--- config.mk ---
export PLATFORM = asap7
export DESIGN_NAME = control_fsm
export DESIGN_NICKNAME = d
export VERILOG_FILES = /design/src/rtl/cpu_pkg.sv /design/src/rtl/control_fsm_retire_counter.sv /design/src/rtl/control_fsm.sv
export SDC_FILE = /design/constraint.sdc
export NUM_CORES = 1
export LEC_CHECK = 0
export ABC_AREA = 1
export ABC_CLOCK_PERIOD_IN_PS = 326
export BUFFER_PORTS_ARGS = -buffer_cell BUFx3_ASAP7_75t_R
export CAP_MARGIN = 20
export CORE_MARGIN = 1
export CORE_UTILIZATION = 30
export CORNER = TC
export DETAILED_ROUTE_END_ITERATION = 6
export PLACE_DENSITY = 0.59
export SYNTH_ARGS = -nofsm -noshare
export SYNTH_HDL_FRONTEND = slang
export SYNTH_SLANG_ARGS = --single-unit
--- constraint.sdc ---
# times in ps, capacitances in fF
create_clock -name clock -period 326 [get_ports clock]
set_input_delay 81.5 -clock clock [delete_from_list [all_inputs] [get_ports clock]]
set_output_delay 81.5 -clock clock [all_outputs]
set_load 2 [all_outputs]
--- src/rtl/cpu_pkg.sv ---
// cpu_pkg: shared definitions for the processor core (control FSM, decoder,
// datapath). Holds the control-FSM state encoding, opcode constants, the
// datapath mux-select encodings and the link-register index.
package cpu_pkg;

    typedef enum logic [2:0] {
        S_IDLE    = 3'd0,
        S_FETCH   = 3'd1,
        S_DECODE  = 3'd2,
        S_EXEC    = 3'd3,
        S_MEM     = 3'd4,
        S_WB      = 3'd5,
        S_IO_WAIT = 3'd6,
        S_HALT    = 3'd7
    } state_t;

    localparam logic [5:0] OP_R    = 6'd0;
    localparam logic [5:0] OP_ADDI = 6'd1;
    localparam logic [5:0] OP_LW   = 6'd2;
    localparam logic [5:0] OP_SW   = 6'd3;
    localparam logic [5:0] OP_BEQ  = 6'd4;
    localparam logic [5:0] OP_BNE  = 6'd5;
    localparam logic [5:0] OP_J    = 6'd6;
    localparam logic [5:0] OP_JAL  = 6'd7;
    localparam logic [5:0] OP_IN   = 6'd8;
    localparam logic [5:0] OP_OUT  = 6'd9;
    localparam logic [5:0] OP_HALT = 6'd63;

    typedef enum logic [1:0] {
        PC_SRC_SEQ    = 2'd0,   // PC + 1
        PC_SRC_BRANCH = 2'd1,   // PC + 1 + imm
        PC_SRC_JUMP   = 2'd2    // jump target
    } pc_src_t;

    typedef enum logic [1:0] {
        REG_DST_RT   = 2'd0,
        REG_DST_RD   = 2'd1,
        REG_DST_LINK = 2'd2
    } reg_dst_t;

    typedef enum logic [1:0] {
        WB_ALU = 2'd0,
        WB_MEM = 2'd1,
        WB_PC  = 2'd2,
        WB_IN  = 2'd3
    } wb_sel_t;

    typedef enum logic [1:0] {
        ALU_ADD   = 2'd0,
        ALU_SUB   = 2'd1,
        ALU_FUNCT = 2'd2
    } alu_op_t;

    localparam logic [5:0] LINK_REG = 6'd63;

endpackage

--- src/rtl/control_fsm_retire_counter.sv ---
// retire_counter: CNT_W-bit up-counter of retired instructions.
//   clock   - rising-edge clock
//   reset_n - asynchronous active-low clear
//   en      - increment by one on the next rising edge
//   count   - current count, wraps modulo 2^CNT_W
module retire_counter #(
    parameter int unsigned CNT_W = 32
) (
    input  logic             clock,
    input  logic             reset_n,
    input  logic             en,
    output logic [CNT_W-1:0] count
);

    always_ff @(posedge clock or negedge reset_n) begin
        if (!reset_n) begin
            count <= '0;
        end else if (en) begin
            count <= count + {{(CNT_W-1){1'b0}}, 1'b1};
        end
    end

endmodule

--- src/rtl/control_fsm.sv ---
// control_fsm: multicycle control unit. Sequences FETCH, DECODE, EXEC, MEM,
// WB and IO_WAIT from the registered decoder opcode, drives the datapath
// enables/mux selects, owns the memory and I/O handshakes and counts retired
// instructions.
//
// Build option: define CTRL_IO_EN to decode IN/OUT and enable the I/O
// handshake. Without it, opcodes 8/9 are illegal, IO_WAIT is unreachable and
// in_req/out_valid are constant 0.
//
// Ports:
//   clock, reset_n            - clock, asynchronous active-low reset
//   start                     - leave IDLE and begin fetching
//   opcode                    - registered decoder opcode (valid from EXEC)
//   zero                      - ALU equal flag (EXEC)
//   mem_ready                 - data-memory completion (MEM)
//   in_valid, out_ready       - external I/O handshake inputs
//   ir_write, pc_write        - IR / PC load enables
//   pc_src, reg_dst, wb_sel   - datapath mux selects (cpu_pkg encodings)
//   reg_write, alu_src_imm    - register write enable, ALU immediate select
//   alu_op                    - ALU operation select
//   dmem_read, dmem_write     - data-memory strobes
//   in_req, out_valid         - external I/O handshake outputs
//   halted, illegal_op        - status
//   retired                   - retired-instruction count
module control_fsm
    import cpu_pkg::*;
#(
    parameter int unsigned OPCODE_W = 6,
    parameter int unsigned CNT_W    = 32
) (
    input  logic                clock,
    input  logic                reset_n,
    input  logic                start,
    input  logic [OPCODE_W-1:0] opcode,
    input  logic                zero,
    input  logic                mem_ready,
    input  logic                in_valid,
    input  logic                out_ready,
    output logic                ir_write,
    output logic                pc_write,
    output logic [1:0]          pc_src,
    output logic                reg_write,
    output logic [1:0]          reg_dst,
    output logic                alu_src_imm,
    output logic [1:0]          alu_op,
    output logic                dmem_read,
    output logic                dmem_write,
    output logic [1:0]          wb_sel,
    output logic                in_req,
    output logic                out_valid,
    output logic                halted,
    output logic                illegal_op,
    output logic [CNT_W-1:0]    retired
);

`ifdef CTRL_IO_EN
    localparam bit IO_EN = 1'b1;
`else
    localparam bit IO_EN = 1'b0;
`endif

    state_t state;
    logic   retire_en;

    always_ff @(posedge clock or negedge reset_n) begin
        if (!reset_n) begin
            state <= S_IDLE;
        end else begin
            case (state)
                S_IDLE:   if (start) state <= S_FETCH;
                S_FETCH:  state <= S_DECODE;
                S_DECODE: state <= S_EXEC;
                S_EXEC: begin
                    case (opcode)
                        OP_R, OP_ADDI: state <= S_WB;
                        OP_LW, OP_SW:  state <= S_MEM;
                        OP_IN, OP_OUT: state <= IO_EN ? S_IO_WAIT : S_FETCH;
                        OP_HALT:       state <= S_HALT;
                        default:       state <= S_FETCH;
                    endcase
                end
                S_MEM: begin
                    if (mem_ready) state <= (opcode == OP_LW) ? S_WB : S_FETCH;
                end
                S_WB: state <= S_FETCH;
                S_IO_WAIT: begin
                    if (opcode == OP_IN) begin
                        if (in_valid) state <= S_WB;
                    end else if (out_ready) begin
                        state <= S_FETCH;
                    end
                end
                S_HALT:  state <= S_HALT;
                default: state <= S_IDLE;
            endcase
        end
    end

    // Outputs are decoded from the state register and the decoder's registered
    // opcode rather than re-registered here: the opcode only becomes valid on
    // the edge that enters EXEC, so EXEC controls cannot be precomputed a cycle
    // early. Both sources are flops, so the outputs stay Moore-style and all
    // drop to 0 the moment reset_n asserts.
    always_comb begin
        ir_write    = 1'b0;
        pc_write    = 1'b0;
        pc_src      = PC_SRC_SEQ;
        reg_write   = 1'b0;
        reg_dst     = REG_DST_RT;
        alu_src_imm = 1'b0;
        alu_op      = ALU_ADD;
        dmem_read   = 1'b0;
        dmem_write  = 1'b0;
        wb_sel      = WB_ALU;
        in_req      = 1'b0;
        out_valid   = 1'b0;
        halted      = 1'b0;
        illegal_op  = 1'b0;
        retire_en   = 1'b0;
        case (state)
            S_FETCH: begin
                ir_write = 1'b1;
                pc_write = 1'b1;
                pc_src   = PC_SRC_SEQ;
            end
            S_EXEC: begin
                case (opcode)
                    OP_R: alu_op = ALU_FUNCT;
                    OP_ADDI, OP_LW, OP_SW: begin
                        alu_src_imm = 1'b1;
                        alu_op      = ALU_ADD;
                    end
                    OP_BEQ, OP_BNE: begin
                        alu_op    = ALU_SUB;
                        pc_src    = PC_SRC_BRANCH;
                        // Branch decision follows the live ALU flag.
                        pc_write  = (opcode == OP_BEQ) ? zero : !zero;
                        retire_en = 1'b1;
                    end
                    OP_J: begin
                        pc_write  = 1'b1;
                        pc_src    = PC_SRC_JUMP;
                        retire_en = 1'b1;
                    end
                    OP_JAL: begin
                        pc_write  = 1'b1;
                        pc_src    = PC_SRC_JUMP;
                        reg_write = 1'b1;
                        reg_dst   = REG_DST_LINK;
                        wb_sel    = WB_PC;
                        retire_en = 1'b1;
                    end
                    OP_IN, OP_OUT: illegal_op = !IO_EN;
                    OP_HALT: ;
                    default: illegal_op = 1'b1;
                endcase
            end
            S_MEM: begin
                if (opcode == OP_LW) begin
                    dmem_read = 1'b1;
                end else begin
                    dmem_write = 1'b1;
                    retire_en  = mem_ready;
                end
            end
            S_WB: begin
                reg_write = 1'b1;
                reg_dst   = (opcode == OP_R) ? REG_DST_RD : REG_DST_RT;
                if (opcode == OP_LW)      wb_sel = WB_MEM;
                else if (opcode == OP_IN) wb_sel = WB_IN;
                else                      wb_sel = WB_ALU;
                retire_en = 1'b1;
            end
            S_IO_WAIT: begin
                if (opcode == OP_IN) begin
                    in_req = IO_EN;
                end else begin
                    out_valid = IO_EN;
                    retire_en = out_ready;
                end
            end
            S_HALT: halted = 1'b1;
            default: ;
        endcase
    end

    retire_counter #(
        .CNT_W(CNT_W)
    ) u_retire_counter (
        .clock  (clock),
        .reset_n(reset_n),
        .en     (retire_en),
        .count  (retired)
    );

endmodule

Word level (Yosys, flattened, before mapping)
Index checks and enable logic that the tools add are counted.

$add $sub $neg: 1. $mul: 0. Divide/modulo/power cells: 0. Magnitude comparators: 0. Equality and inequality tests: 20. Shifts and indexed selects: 0. Multiplexer cells: 37. Bitwise operators: 0. Reduce and logical (&&, ||, !) cells: 11.

Operator list (count): $add A32 B1 Y32 const B (1); $eq A6 B3 Y1 const B (4); $pmux W3 S8 (1); $mux W3 (6); $mux W1 (16); $pmux W2 S2 (4); $eq A3 B3 Y1 const B (4); $eq A6 B2 Y1 const B (2); $mux W2 (5); $pmux W3 S3 (1); $reduce_or A9 Y1 (1); $reduce_or A2 Y1 (4); $eq A3 B2 Y1 const B (2); $eq A6 B1 Y1 const B (1); $eq A6 B4 Y1 const B (1); $eq A6 B6 Y1 const B (1); $logic_not A6 Y1 (1); $ne A3 B3 Y1 const B (2); $pmux W1 S2 (3); $ne A2 B2 Y1 const B (2); $pmux W1 S4 (1); $reduce_and A4 Y1 (1); $reduce_or A4 Y1 (1); $eq A3 B1 Y1 const B (1); 3 further kinds (3).

Flip-flop bits (word level): 35. Bits in latches: 0. Memory bits (writable): 0. Memory bits (read-only): 0. Input bits: 13. Output and inout port bits: 50. Word-level logic and storage cells: 71. Memories: 0.

Logic depth before layout (Yosys ltp)
Gate-level depths: netlist (run 1).

Depth in word-level cells: 4. Depth in mapped cells: 10. Gate-level depth less buffers: 8.

Cells and area by module
From an unflattened synthesis (run 1), not the netlist that was laid out.

Cell total of the unflattened synthesis: 326. Area, all modules: 43.376 µm².

By module, submodules not included: retire_counter (instances 1, cells an instance 235, area each 33.126 µm²); control_fsm (instances 1, cells an instance 91, area each 10.250 µm²).

Least setup slack after synthesis (run 1)
Ideal clock, no wire load.

Path kind: input to register. Start: input opcode[1]. End: register u_retire_counter.count[15]. Library setup time: 27.8 ps. Arrival: 270.4 ps. Data required time: 298.2 ps. Path slack: 27.7 ps. Stages on the path: 10. Path buffers: 2. Cells stage by stage: BUFx3 -> NOR2x2 -> NAND2x1 -> OAI21x1 -> NOR2x1 -> NOR2x2 -> NAND2x2 -> BUFx12f -> NAND2x2 -> OAI21x1.

Word-level cells in the longest chain between the ends: 4.

Ends and longest elaborated chain: from (decl) (line control_fsm.sv:34) `input logic [OPCODE_W-1:0] opcode,`; $eq A6 B3 Y1 (line control_fsm.sv:127) `case (opcode)`; $reduce_or A4 Y1 (no line); $mux W1 (line control_fsm.sv:127); $pmux W1 S4 * (line control_fsm.sv:120) `case (state)`; to (signal assigned) (line control_fsm_retire_counter.sv:19) `count <= count + {{(CNT_W-1){1'b0}}, 1'b1};`; to (decl) (line control_fsm_retire_counter.sv:12) `output logic [CNT_W-1:0] count`.

Mark *: on every way between the ends. The rest lies on a longest branch, timed or not. A chain may end at the register's enable or synchronous reset.

Worst setup path after layout (run 1)
Start: register state[1]. End: output reg_dst[0].

Word-level cells in the longest chain between the ends: 2.

Ends and longest elaborated chain: from (decl) (line control_fsm.sv:62) `state_t state;`; from (signal assigned) (line control_fsm.sv:77) `OP_IN, OP_OUT: state <= IO_EN ? S_IO_WAIT : S_FETCH;`; from (signal assigned) (line control_fsm.sv:83) `if (mem_ready) state <= (opcode == OP_LW) ? S_WB : S_FETCH;`; $eq A3 B3 Y1 / $eq A3 B2 Y1 (equally long branches) (line control_fsm.sv:120); $pmux W2 S2 * (line control_fsm.sv:120); to (decl) (line control_fsm.sv:43) `output logic [1:0] reg_dst,`.

Marks and branches as above.

==> results of run 1 <==
cells by family (layout without fill, tap and decap cells):
family                    Yosys count  in the layout  synth area share (%)
AOI/OAI and AO/OA                  66             66                  16.0
xor gates and xnor gates           25             25                  8.87
buffers and inverters              64            146                  8.06
DFF                                35             35                  29.3
other                               2             37                 0.193
and+or+nand+nor                   165            165                  37.5
routing by layer:
metal	GRT usage (%)	vias up	share of wire [%]	wire length, um
M7	0	-	0	0
M6	0	0	0	0
M5	1.22	0	1.7	16
M4	2.26	27	7.3	69
M3	11.7	131	49	458
M2	13.0	1801	42	397
M1	-	1305	-	-
stage by stage:
step / std cells / total power, mW / TNS, ps
2_1_floorplan: 392 / 0.554 / 0
3_3_place_gp: 546 / 0.669 / 0
3_5_place_dp: 546 / 0.671 / 0
4_1_cts: 561 / 0.787 / -38.2
5_1_grt: 564 / 0.822 / -111
6_report: 564 / 0.787 / -40.9
power by group through the flow:
stage | clock (mW) | sequential, mW | combinational, mW
after floorplan | 0 | 0.242 | 0.313
after global placement | 0 | 0.247 | 0.421
after detailed placement | 0 | 0.249 | 0.423
after CTS | 0.0947 | 0.244 | 0.448
after global routing | 0.0983 | 0.249 | 0.476
final | 0.0920 | 0.243 | 0.451
how the worst max path moves through the flow:
stage | from | end | slack [ps] | depth (start not counted)
global placement | opcode[4] | wb_sel[1] | 10 | 8
global route | state[2] | reg_dst[0] | -16 | 5
detailed placement | opcode[4] | dmem_read | 8 | 8
finish | state[1] | reg_dst[0] | -9 | 6
CTS | state[2] | reg_dst[0] | -10 | 5
floorplan | opcode[1] | u_retire_counter.count[15] | 28 | 10
state kept, by name, summed over array words and instances, names as in the netlist:
name                    cells
state                       3
u_retire_counter.count     32
worst reg2reg max path, stage delays in order (launching register included):
cell and delay, ps:
DFFASRHQNx1 65, INVx2 15, BUFx6f 19, OR3x1 35, BUFx3 22, BUFx3 17, OAI21x1 11, NOR2x2 20
NAND2x2 18, BUFx3 37, NAND2x1 20, OAI21x1 10
placed cells by master, fill, tap and decap left out, types with 2 or more instances in the layout:
cell,count
NOR2x2,3
INVx4,3
NAND2x1,56
BUFx3,76
OR3x1,2
AND2x2,9
OAI21x1,40
AOI21x1,4
AND4x1,2
AND2x4,2
NAND3x1,20
INVx1,47
NOR2x1,53
AND3x1,6
AO21x1,16
TIEHIx1,35
BUFx4,5
BUFx6f,10
TIELOx1,2
DFFASRHQNx1,35
XOR2x2,24
OA21x2,4
NAND2x2,5
INVx2,3
NOR3x1,2
AND3x4,4
final cells by class:
| cell class | count | area share, % |
|---|---|---|
| Multi-Input combinational cell | 256 | 49.7 |
| Sequential cell | 35 | 23.1 |
| Timing Repair Buffer | 86 | 14.1 |
| Tap cell | 90 | 4.57 |
| Inverter | 52 | 4.16 |
| Tie cell | 37 | 2.82 |
| Clock buffer | 6 | 1.24 |
| Clock inverter | 2 | 0.304 |
timing repair:
| item | in CTS | in global routing |
|---|---|---|
| setup buffers | 7 | 3 |
| hold endpoints to repair | 0 | 0 |
| cloned | 0 | 0 |
| setup endpoints to repair | 11 | 13 |
| gates resized for setup | 16 | 4 |
| pin swaps | 3 | 3 |
==> flow_summary.yaml, run 1 <==
global_routing:
  grt_pass1_wl_mm: 1.55
  grt_pass1_vias: 3196
  overflow: 0
  grtUsageTotal_pct: 5.80
  grt_max_degree: 36
critical_path:
  worst-r2r-cell-count: 11
  critical_path_arrival_ps: 253
  r2r_start: "state[1]"
  crit_top_cell: "INVx2"
  cp_top_family: "buffers and inverters"
  path_buf_inv: 4
  crit_required_ps: 245
  timing.rr.end: "u_retire_counter.count[11]"
  path_cells: "INVx2 > BUFx6f > OR3x1 > INVx2 > AND3x1 > BUFx3"
  crit_path_start_kind: "flop"
  slowest_delay_ps: 65
  critPathKind: "flop to output port"
  r2r_slack_ps: 19
  cpMaxStageDelayCell: "DFFASRHQNx1"
  cp_max_fo: 4
  end_kind: "output port"
floorplan:
  core_area_um2: 148
  die_x_um: 14.3
  rows: 45
  dieArea_um2: 204
  die_h_um: 14.3
  initial_core_util_pct: 30.5
  io_pins: 63
routing:
  vias_per_cell: 5.79
  drt-wirelength-per-cell_um: 1.67
  first_iter_violations: 31
  postRouteAntennaNets: 0
  first_pass_iters: 3
  finalWirelength_um: 942
  vias: 3264
  drc: 0
finish:
  drive_gt1_share_pct: 32.3
  utilization_pct: 38.8
  fillCellCount: 800
  num_antenna_cells: 0
  multi_input_area_um2: 28.6
  design_area_um2: 57.5
  regArea_um2: 13.3
  area_growth_pct: 27.1
  fin_nets: 486
placement:
  dpl-instance-area_um2: 54.8
  dp_hpwl_um: 744
  place_congestion: 0.542
  numPortBuffers: 60
  place_ws_ps: 7.52
clocking:
  tritoncts: "done"
  clockRootBuffer: "BUFx4"
  clock_path_buffers: 2
  h-tree-depth: 2
  clock_latency_ps: 57
  cts_sinks: 35
  cts_buffers: 5
  path_clk_slew_ps: 24
  cts_hold_buf: 0
power_and_ir_drop:
  intPower_uw: 446
  p_leak_nw: 46.5
  switching_share_pct: 43.4
  pwr-share-seq_pct: 30.9
  power_frac_comb_pct: 57.4
  power.switching_uw: 341
  vdd_ir_drop_max_v: 0.00264
  p_clk_share_pct: 11.7
  p_per_area_nw_per_um2: 13700
run_status:
  outcome: "complete, but fails checks"
  violations: "setup timing"
sta:
  drv_slew: 0
  finalSetupViolations: 8
  rsz0062_at_grt: "true"
  hold_ws_ps: 36.1
  finalWorstSetupSlack_ps: -8.90
  max_freq_mhz: 2990
  fin_crit_sh_pct: 103
  max_slew_margin_pct: 62.3
  fin_worst_skew_ps: 3.67
  final_hold_viol_count: 0
  period_minus_slack_ps: 335
  worst_pin_slew_ps: 121
yosys:
  synth_cell_types: 30
  synth_area_leaders: "DFFASRHQNx1 (29%), NAND2x1 (11%), NOR2x1 (10%), OAI21x1 (10%), XOR2x2 (8.5%)"
  synthCells: 357
  ys_ff_latch: 35
  synth_common_cells: "NAND2x1 (57), NOR2x1 (54), INVx1 (49)"
  yosys_most_used_dff: "DFFASRHQNx1"
  ys_seq_area_share_pct: 29.3
  synth_top_area_share_pct: 29.3
  avgSynthCellArea_um2: 0.127
  synth_largest_area_cell: "DFFASRHQNx1"
  async_reset_ff_share_pct: 100
  yosysWarningCount: 1
  synth.most_common_cell: "NAND2x1"
  netlist_area_um2: 45.2
job:
  cap_violations: 0
worst_hold_path:
  min_path_type: "input pin to async pin"
(Power assumes the default switching activity.)
==> run 2: changes to the inputs <==
--- a/config.mk
+++ b/config.mk
@@ -16,4 +16,6 @@
 export PLACE_DENSITY = 0.59
 export SYNTH_ARGS = -nofsm -noshare
 export SYNTH_HDL_FRONTEND = slang
+export SYNTH_HIERARCHICAL = 1
+export SYNTH_MINIMUM_KEEP_SIZE = 0
 export SYNTH_SLANG_ARGS = --single-unit
==> run 2 against run 1 <==
Net effect:
- the flow still finishes with violations (setup timing)
- first-iteration DRC count rose by 13%
- clock skew fell by 0.81 ps
- via count fell by 6.8%
- total power fell by 44%
- synthesized area fell by 4.1%
- register-to-register slack got worse by 56 ps
- final area rose by 5.0%
- largest cell class unchanged
==> flow_summary.yaml, run 2 <==
run_status:
  outcome: "complete, but fails checks"
  violations: "setup timing"
critical_path:
  r2r_slack_ps: -37
  startpoint: "state[2]"
  critical_path_arrival_ps: 295
  cp_max_fo: 2
  cp.depth: 9
  cp_top_family: "flip-flops"
  endpoint: "wb_sel[1]"
  crit_top_cell: "BUFx6f"
  path_buf_inv: 4
  crit_path_start_kind: "flop"
  crit_required_ps: 245
  path_cells: "INVx6 > BUFx6f > NOR3x2 > AND3x4 > BUFx6f > NAND2x2 > NOR2x2 > AO21x1 > BUFx3"
  slowest_delay_ps: 80
  cpMaxStageDelayCell: "DFFASRHQNx1"
  r2r_start: "state[2]"
  timing.rr.end: "u_retire_counter/count[28]"
  end_kind: "output port"
  critPathKind: "flop to output port"
  worst-r2r-cell-count: 12
finish:
  final_cell_mix: "BUFx3 (102), NOR2x1 (55), INVx1 (41)"
  finalNonFillerCells: 569
  drive_gt1_share_pct: 48.4
  num_antenna_cells: 0
  largestRegisters: "u_retire_counter/count (32), state (3)"
  fin_nets: 493
  area_growth_pct: 39.1
  fillCellCount: 755
  largest_reg_flops: 32
  regMostFlops: "u_retire_counter/count"
  final_common_cell: "BUFx3"
global_routing:
  grtUsageTotal_pct: 5.96
  grt_pass1_vias: 3068
  grt_max_degree: 36
  grt_pass1_wl_mm: 1.49
  overflow: 0
power_and_ir_drop:
  vdd_ir_drop_max_v: 0.00204
  switching_share_pct: 38.0
  pwr-share-seq_pct: 29.3
  p_clk_share_pct: 21.8
  power.switching_uw: 168
  p_leak_nw: 58.7
  intPower_uw: 274
  p_per_area_nw_per_um2: 7340
  power_frac_comb_pct: 49.0
sta:
  fin_worst_skew_ps: 2.86
  final_hold_viol_count: 0
  rsz0062_at_grt: "true"
  finalWorstSetupSlack_ps: -50.6
  drv_slew: 0
  worst_pin_slew_ps: 110
  fin_crit_sh_pct: 116
  max_freq_mhz: 2660
  max_slew_margin_pct: 65.7
  period_minus_slack_ps: 377
  finalSetupViolations: 43
job:
  cap_violations: 0
yosys:
  avgSynthCellArea_um2: 0.133
  synth_cell_types: 36
  ys_ff_latch: 35
  synth-simple-area-share_pct: 45.3
  netlist_area_um2: 43.4
  synth.most_common_cell: "NOR2x1"
  synth_xor_area_share_pct: 9.65
  synth_comb_area_leader: "simple AND/OR/NAND/NOR gates"
  yosys_most_used_dff: "DFFASRHQNx1"
  async_reset_ff_share_pct: 100
  synth_top_area_share_pct: 30.6
  synth-compound-area-share_pct: 5.78
  ys_seq_area_share_pct: 30.6
  yosysWarningCount: 33
  synth_largest_area_cell: "DFFASRHQNx1"
  synthCells: 326
  synth_area_leaders: "DFFASRHQNx1 (31%), NOR2x1 (12%), XOR2x2 (8.9%), NAND2x1 (7.9%), NAND3x1 (5.5%)"
  synth_adder_area_share_pct: 0
  synth_common_cells: "NOR2x1 (59), INVx1 (42), NAND2x1 (39)"
routing:
  first_iter_violations: 35
  vias: 3043
  drt-wirelength-per-cell_um: 1.58
  finalWirelength_um: 901
  vias_per_cell: 5.35
  drc: 0
  postRouteAntennaNets: 0
  first_pass_iters: 2
clocking:
  tritoncts: "done"
  path_clk_slew_ps: 22
  cts_sinks: 35
  h-tree-depth: 2
  clockRootBuffer: "BUFx4"
  clock_path_buffers: 2
  cts_hold_buf: 0
  cts_buffers: 5
  clock_latency_ps: 56
worst_hold_path:
  min_path_type: "input pin to async pin"
floorplan:
  io_pins: 63
  initial_core_util_pct: 30.5
  rows: 44
  dieArea_um2: 197
  die_x_um: 14.0
  core_area_um2: 142
  die_h_um: 14.0
placement:
  dp.cells: 542
  place_congestion: 0.528
  place_ws_ps: -39.3
  numPortBuffers: 60
  dp_hpwl_um: 751
==> run 2: worst min path at each step <==
stage | startpoint | endpoint | slack (ps) | cells past startpoint
6_report | reset_n | u_retire_counter/count[18] | 38 | 1
5_1_grt | reset_n | u_retire_counter/count[25] | 37 | 1
4_1_cts | reset_n | u_retire_counter/count[18] | 37 | 1
3_5_place_dp | u_retire_counter/count[10] | u_retire_counter/count[10] | 72 | 1
3_3_place_gp | u_retire_counter/count[22] | u_retire_counter/count[22] | 72 | 1
2_1_floorplan | reset_n | state[0] | 60 | 0
==> run 2: area by class of cell <==
| cell class | count | area (um^2) | area share (%) |
|---|---|---|---|
| multi-input combinational | 224 | 27.5 | 45.5 |
| sequential | 35 | 13.3 | 22.0 |
| timing repair buffer | 119 | 11.5 | 19.1 |
| clock buffer | 7 | 0.889 | 1.47 |
| clock inverter | 1 | 0.0729 | 0.121 |
| inverter | 58 | 2.92 | 4.83 |
| tie | 37 | 1.62 | 2.68 |
| tap | 88 | 2.57 | 4.25 |
==> run 2: layer usage <==
layer / track usage [%] / share of wire (%) / wire length, um / up-vias
M7: 0 / 0 / 0 / -
M6: 0 / 0 / 0 / 0
M5: 1.53 / 2.8 / 25 / 0
M4: 2.28 / 7.3 / 66 / 31
M3: 12.2 / 50 / 455 / 118
M2: 12.9 / 39 / 353 / 1654
M1: - / - / - / 1240
==> run 2: kinds of logic after synthesis <==
logic type / count (synthesis)
AND/OR/NAND/NOR: 176
AO/OA/AOI/OAI: 22
XOR/XNOR: 26
buffers and inverters: 64
flip-flops: 35
other: 3
==> run 2: through the flow <==
| step | utilization (%) | hold slack (ps) | setup TNS [ps] | total power [mW] | instance area [um^2] |
|---|---|---|---|---|---|
| 2_1_floorplan | - | 60.3 | -228 | 0.251 | 45.2 |
| 3_3_place_gp | 39.2 | 72.0 | -535 | 0.315 | 55.9 |
| 3_5_place_dp | 39.2 | 71.9 | -606 | 0.315 | 55.9 |
| 4_1_cts | 41.6 | 37.2 | -1131 | 0.430 | 59.3 |
| 5_1_grt | 42.4 | 37.5 | -1607 | 0.461 | 60.3 |
| 6_report | 42.4 | 37.5 | -1132 | 0.443 | 60.3 |
==> run 2: power by group through the flow <==
stage / logic [mW] / clock network, mW / registers [mW]
2_1_floorplan: 0.116 / 0 / 0.135
3_3_place_gp: 0.183 / 0 / 0.132
3_5_place_dp: 0.183 / 0 / 0.133
4_1_cts: 0.201 / 0.0989 / 0.130
5_1_grt: 0.228 / 0.103 / 0.131
6_report: 0.217 / 0.0963 / 0.130
==> run 2: what timing repair did <==
item | in CTS | in global routing
gates resized for setup | 24 | 12
setup endpoints to repair | 34 | 45
setup buffers | 14 | 6
pin swaps | 26 | 11
==> run 3: changes to the inputs <==
==> constraint.sdc (replaced) <==
# times in ps, capacitances in fF
create_clock -name clock -period 326 [get_ports clock]
set_input_delay 16.3 -clock clock [delete_from_list [all_inputs] [get_ports clock]]
set_output_delay 16.3 -clock clock [all_outputs]
set_load 2 [all_outputs]
==> run 3 against run 2 <==
Net effect:
- the flow still finishes with violations (setup timing)
- die area did not move
- final area fell by 5.7%
- sequential power barely moved
- total power fell by 6.6%
- non-clock buffer count fell by 27
==> flow_summary.yaml, run 3 (synthesis gave the netlist of run 2 again) <==
clocking:
  tritoncts: "done"
  path_clk_slew_ps: 24
  cts_sinks: 35
  h-tree-depth: 2
  clockRootBuffer: "BUFx4"
  clock_path_buffers: 2
  clock_latency_ps: 57
  cts_buffers: 5
sta:
  max_slew_margin_pct: 50.9
  fin_crit_sh_pct: 101
  final_hold_viol_count: 0
  finalWorstSetupSlack_ps: -3.47
  drv_slew: 0
  period_minus_slack_ps: 329
  tns_ps: -11.4
  fin_worst_skew_ps: 4.23
  rsz0062_at_grt: "true"
  hold_ws_ps: 5.24
  worst_pin_slew_ps: 157
  max_freq_mhz: 3040
  finalSetupViolations: 4
placement:
  dpl-instance-area_um2: 54.1
  place_ws_ps: -6.45
  numPortBuffers: 60
  place_congestion: 0.534
  dp_hpwl_um: 757
power_and_ir_drop:
  p_leak_nw: 51.3
  power_uw: 413
  p_per_area_nw_per_um2: 7260
  vdd_ir_drop_max_v: 0.00163
floorplan:
  core_area_um2: 142
  dieArea_um2: 197
  initial_core_util_pct: 30.5
  die_x_um: 14.0
  io_pins: 63
  rows: 44
  die_h_um: 14.0
finish:
  multi_input_area_um2: 27.4
  area_growth_pct: 31.2
  drive_gt1_share_pct: 44.7
  largestRegisters: "u_retire_counter/count (32), state (3)"
  design_area_um2: 56.9
  fin_nets: 466
  final_common_cell: "BUFx3"
  fillCellCount: 764
  regArea_um2: 13.3
  regMostFlops: "u_retire_counter/count"
  num_antenna_cells: 0
  largest_reg_flops: 32
  final_cell_mix: "BUFx3 (81), NOR2x1 (56), INVx1 (42)"
routing:
  drt-wirelength-per-cell_um: 1.65
  first_iter_violations: 28
  drc: 0
  postRouteAntennaNets: 0
  vias: 2930
  first_pass_iters: 3
  vias_per_cell: 5.41
  finalWirelength_um: 893
run_status:
  outcome: "complete, but fails checks"
  violations: "setup timing"
critical_path:
  path_cells: "INVx6 > AND3x4 > AND3x4 > NOR3x2 > NAND2x2 > NAND3x2 > NOR2x1 > NAND2x1 > NOR2x1 > XOR2x2"
  crit_path_start_kind: "flop"
  slowest_delay_ps: 78
  critical_path_arrival_ps: 369
  r2r_slack_ps: -3
  cp_max_fo: 5
  cpMaxStageDelayCell: "DFFASRHQNx1"
  path_buf_inv: 1
  critPathKind: "flop to flop"
  end_kind: "flop"
  cp_top_family: "simple AND/OR/NAND/NOR gates"
  crit_required_ps: 365
global_routing:
  grt_pass1_vias: 2901
  overflow: 0
  grt_max_degree: 36
  grt_pass1_wl_mm: 1.43
  grtUsageTotal_pct: 5.76
worst_hold_path:
  min_path_type: "input pin to flop"
job:
  cap_violations: 0
## run 3: cell count changes in the layout (fill, tap and decap cells not counted), sizes merged
| cell | before | now |
|---|---|---|
| BUF | 126 | 98 |
| INV | 59 | 60 |
## run 3: repair_timing
action                     in CTS  in global routing
setup endpoints to repair       9                 15
setup buffers                   7                  3
resized for setup               8                  4
hold buffers                    5                  0
pin swaps                      10                 17
hold endpoints to repair       37                  0
gates cloned                    0                  0
## run 3: path summary, 6_finish.rpt
kind	from	to	cells after the start
setup / recovery	state[2]	u_retire_counter/count[20]	10
hold / removal	opcode[1]	state[0]	4
setup reg to reg	state[2]	u_retire_counter/count[20]	10
hold reg to reg	u_retire_counter/count[22]	u_retire_counter/count[22]	1
max in group asynchronous	reset_n	u_retire_counter/count[14]	3
min in group asynchronous	reset_n	u_retire_counter/count[24]	3
## run 3: power breakdown
part / switching, mW / internal, mW
Combinational: 0.101 / 0.0896
Clock: 0.0482 / 0.0437
Sequential: 0.0168 / 0.114
## run 3: routing by layer
metal	vias to the layer above	share of wire, %	routed length, um	track usage [%]
M1	1186	-	-	-
M4	31	8.0	71	2.30
M2	1601	39	349	12.2
M5	0	2.8	25	1.57
M6	0	0	0	0
M7	-	0	0	0
M3	112	50	446	11.8
## run 3: cell type report
class / count / share of cell area, %
repair buffers: 92 / 14.6
flip-flops and latches: 35 / 23.3
well taps: 88 / 4.51
tie cells: 37 / 2.84
clock buffers: 6 / 1.26
inverters: 58 / 5.10
multi-input cells: 224 / 48.1
clock inverters: 2 / 0.308
## run 3: per-stage QoR
stage          std cells  utilization (%)
6_report             542             39.9
5_1_grt              542             39.9
4_1_cts              540             39.6
3_5_place_dp         521             38.0
3_3_place_gp         521             38.0
2_1_floorplan        360                -
## run 3: tightest hold or removal path: cells and delay by family
family / cells / cell delay (ps)
buf+inv: 2 / 34
simple gates: 1 / 12
compound gates: 1 / 16
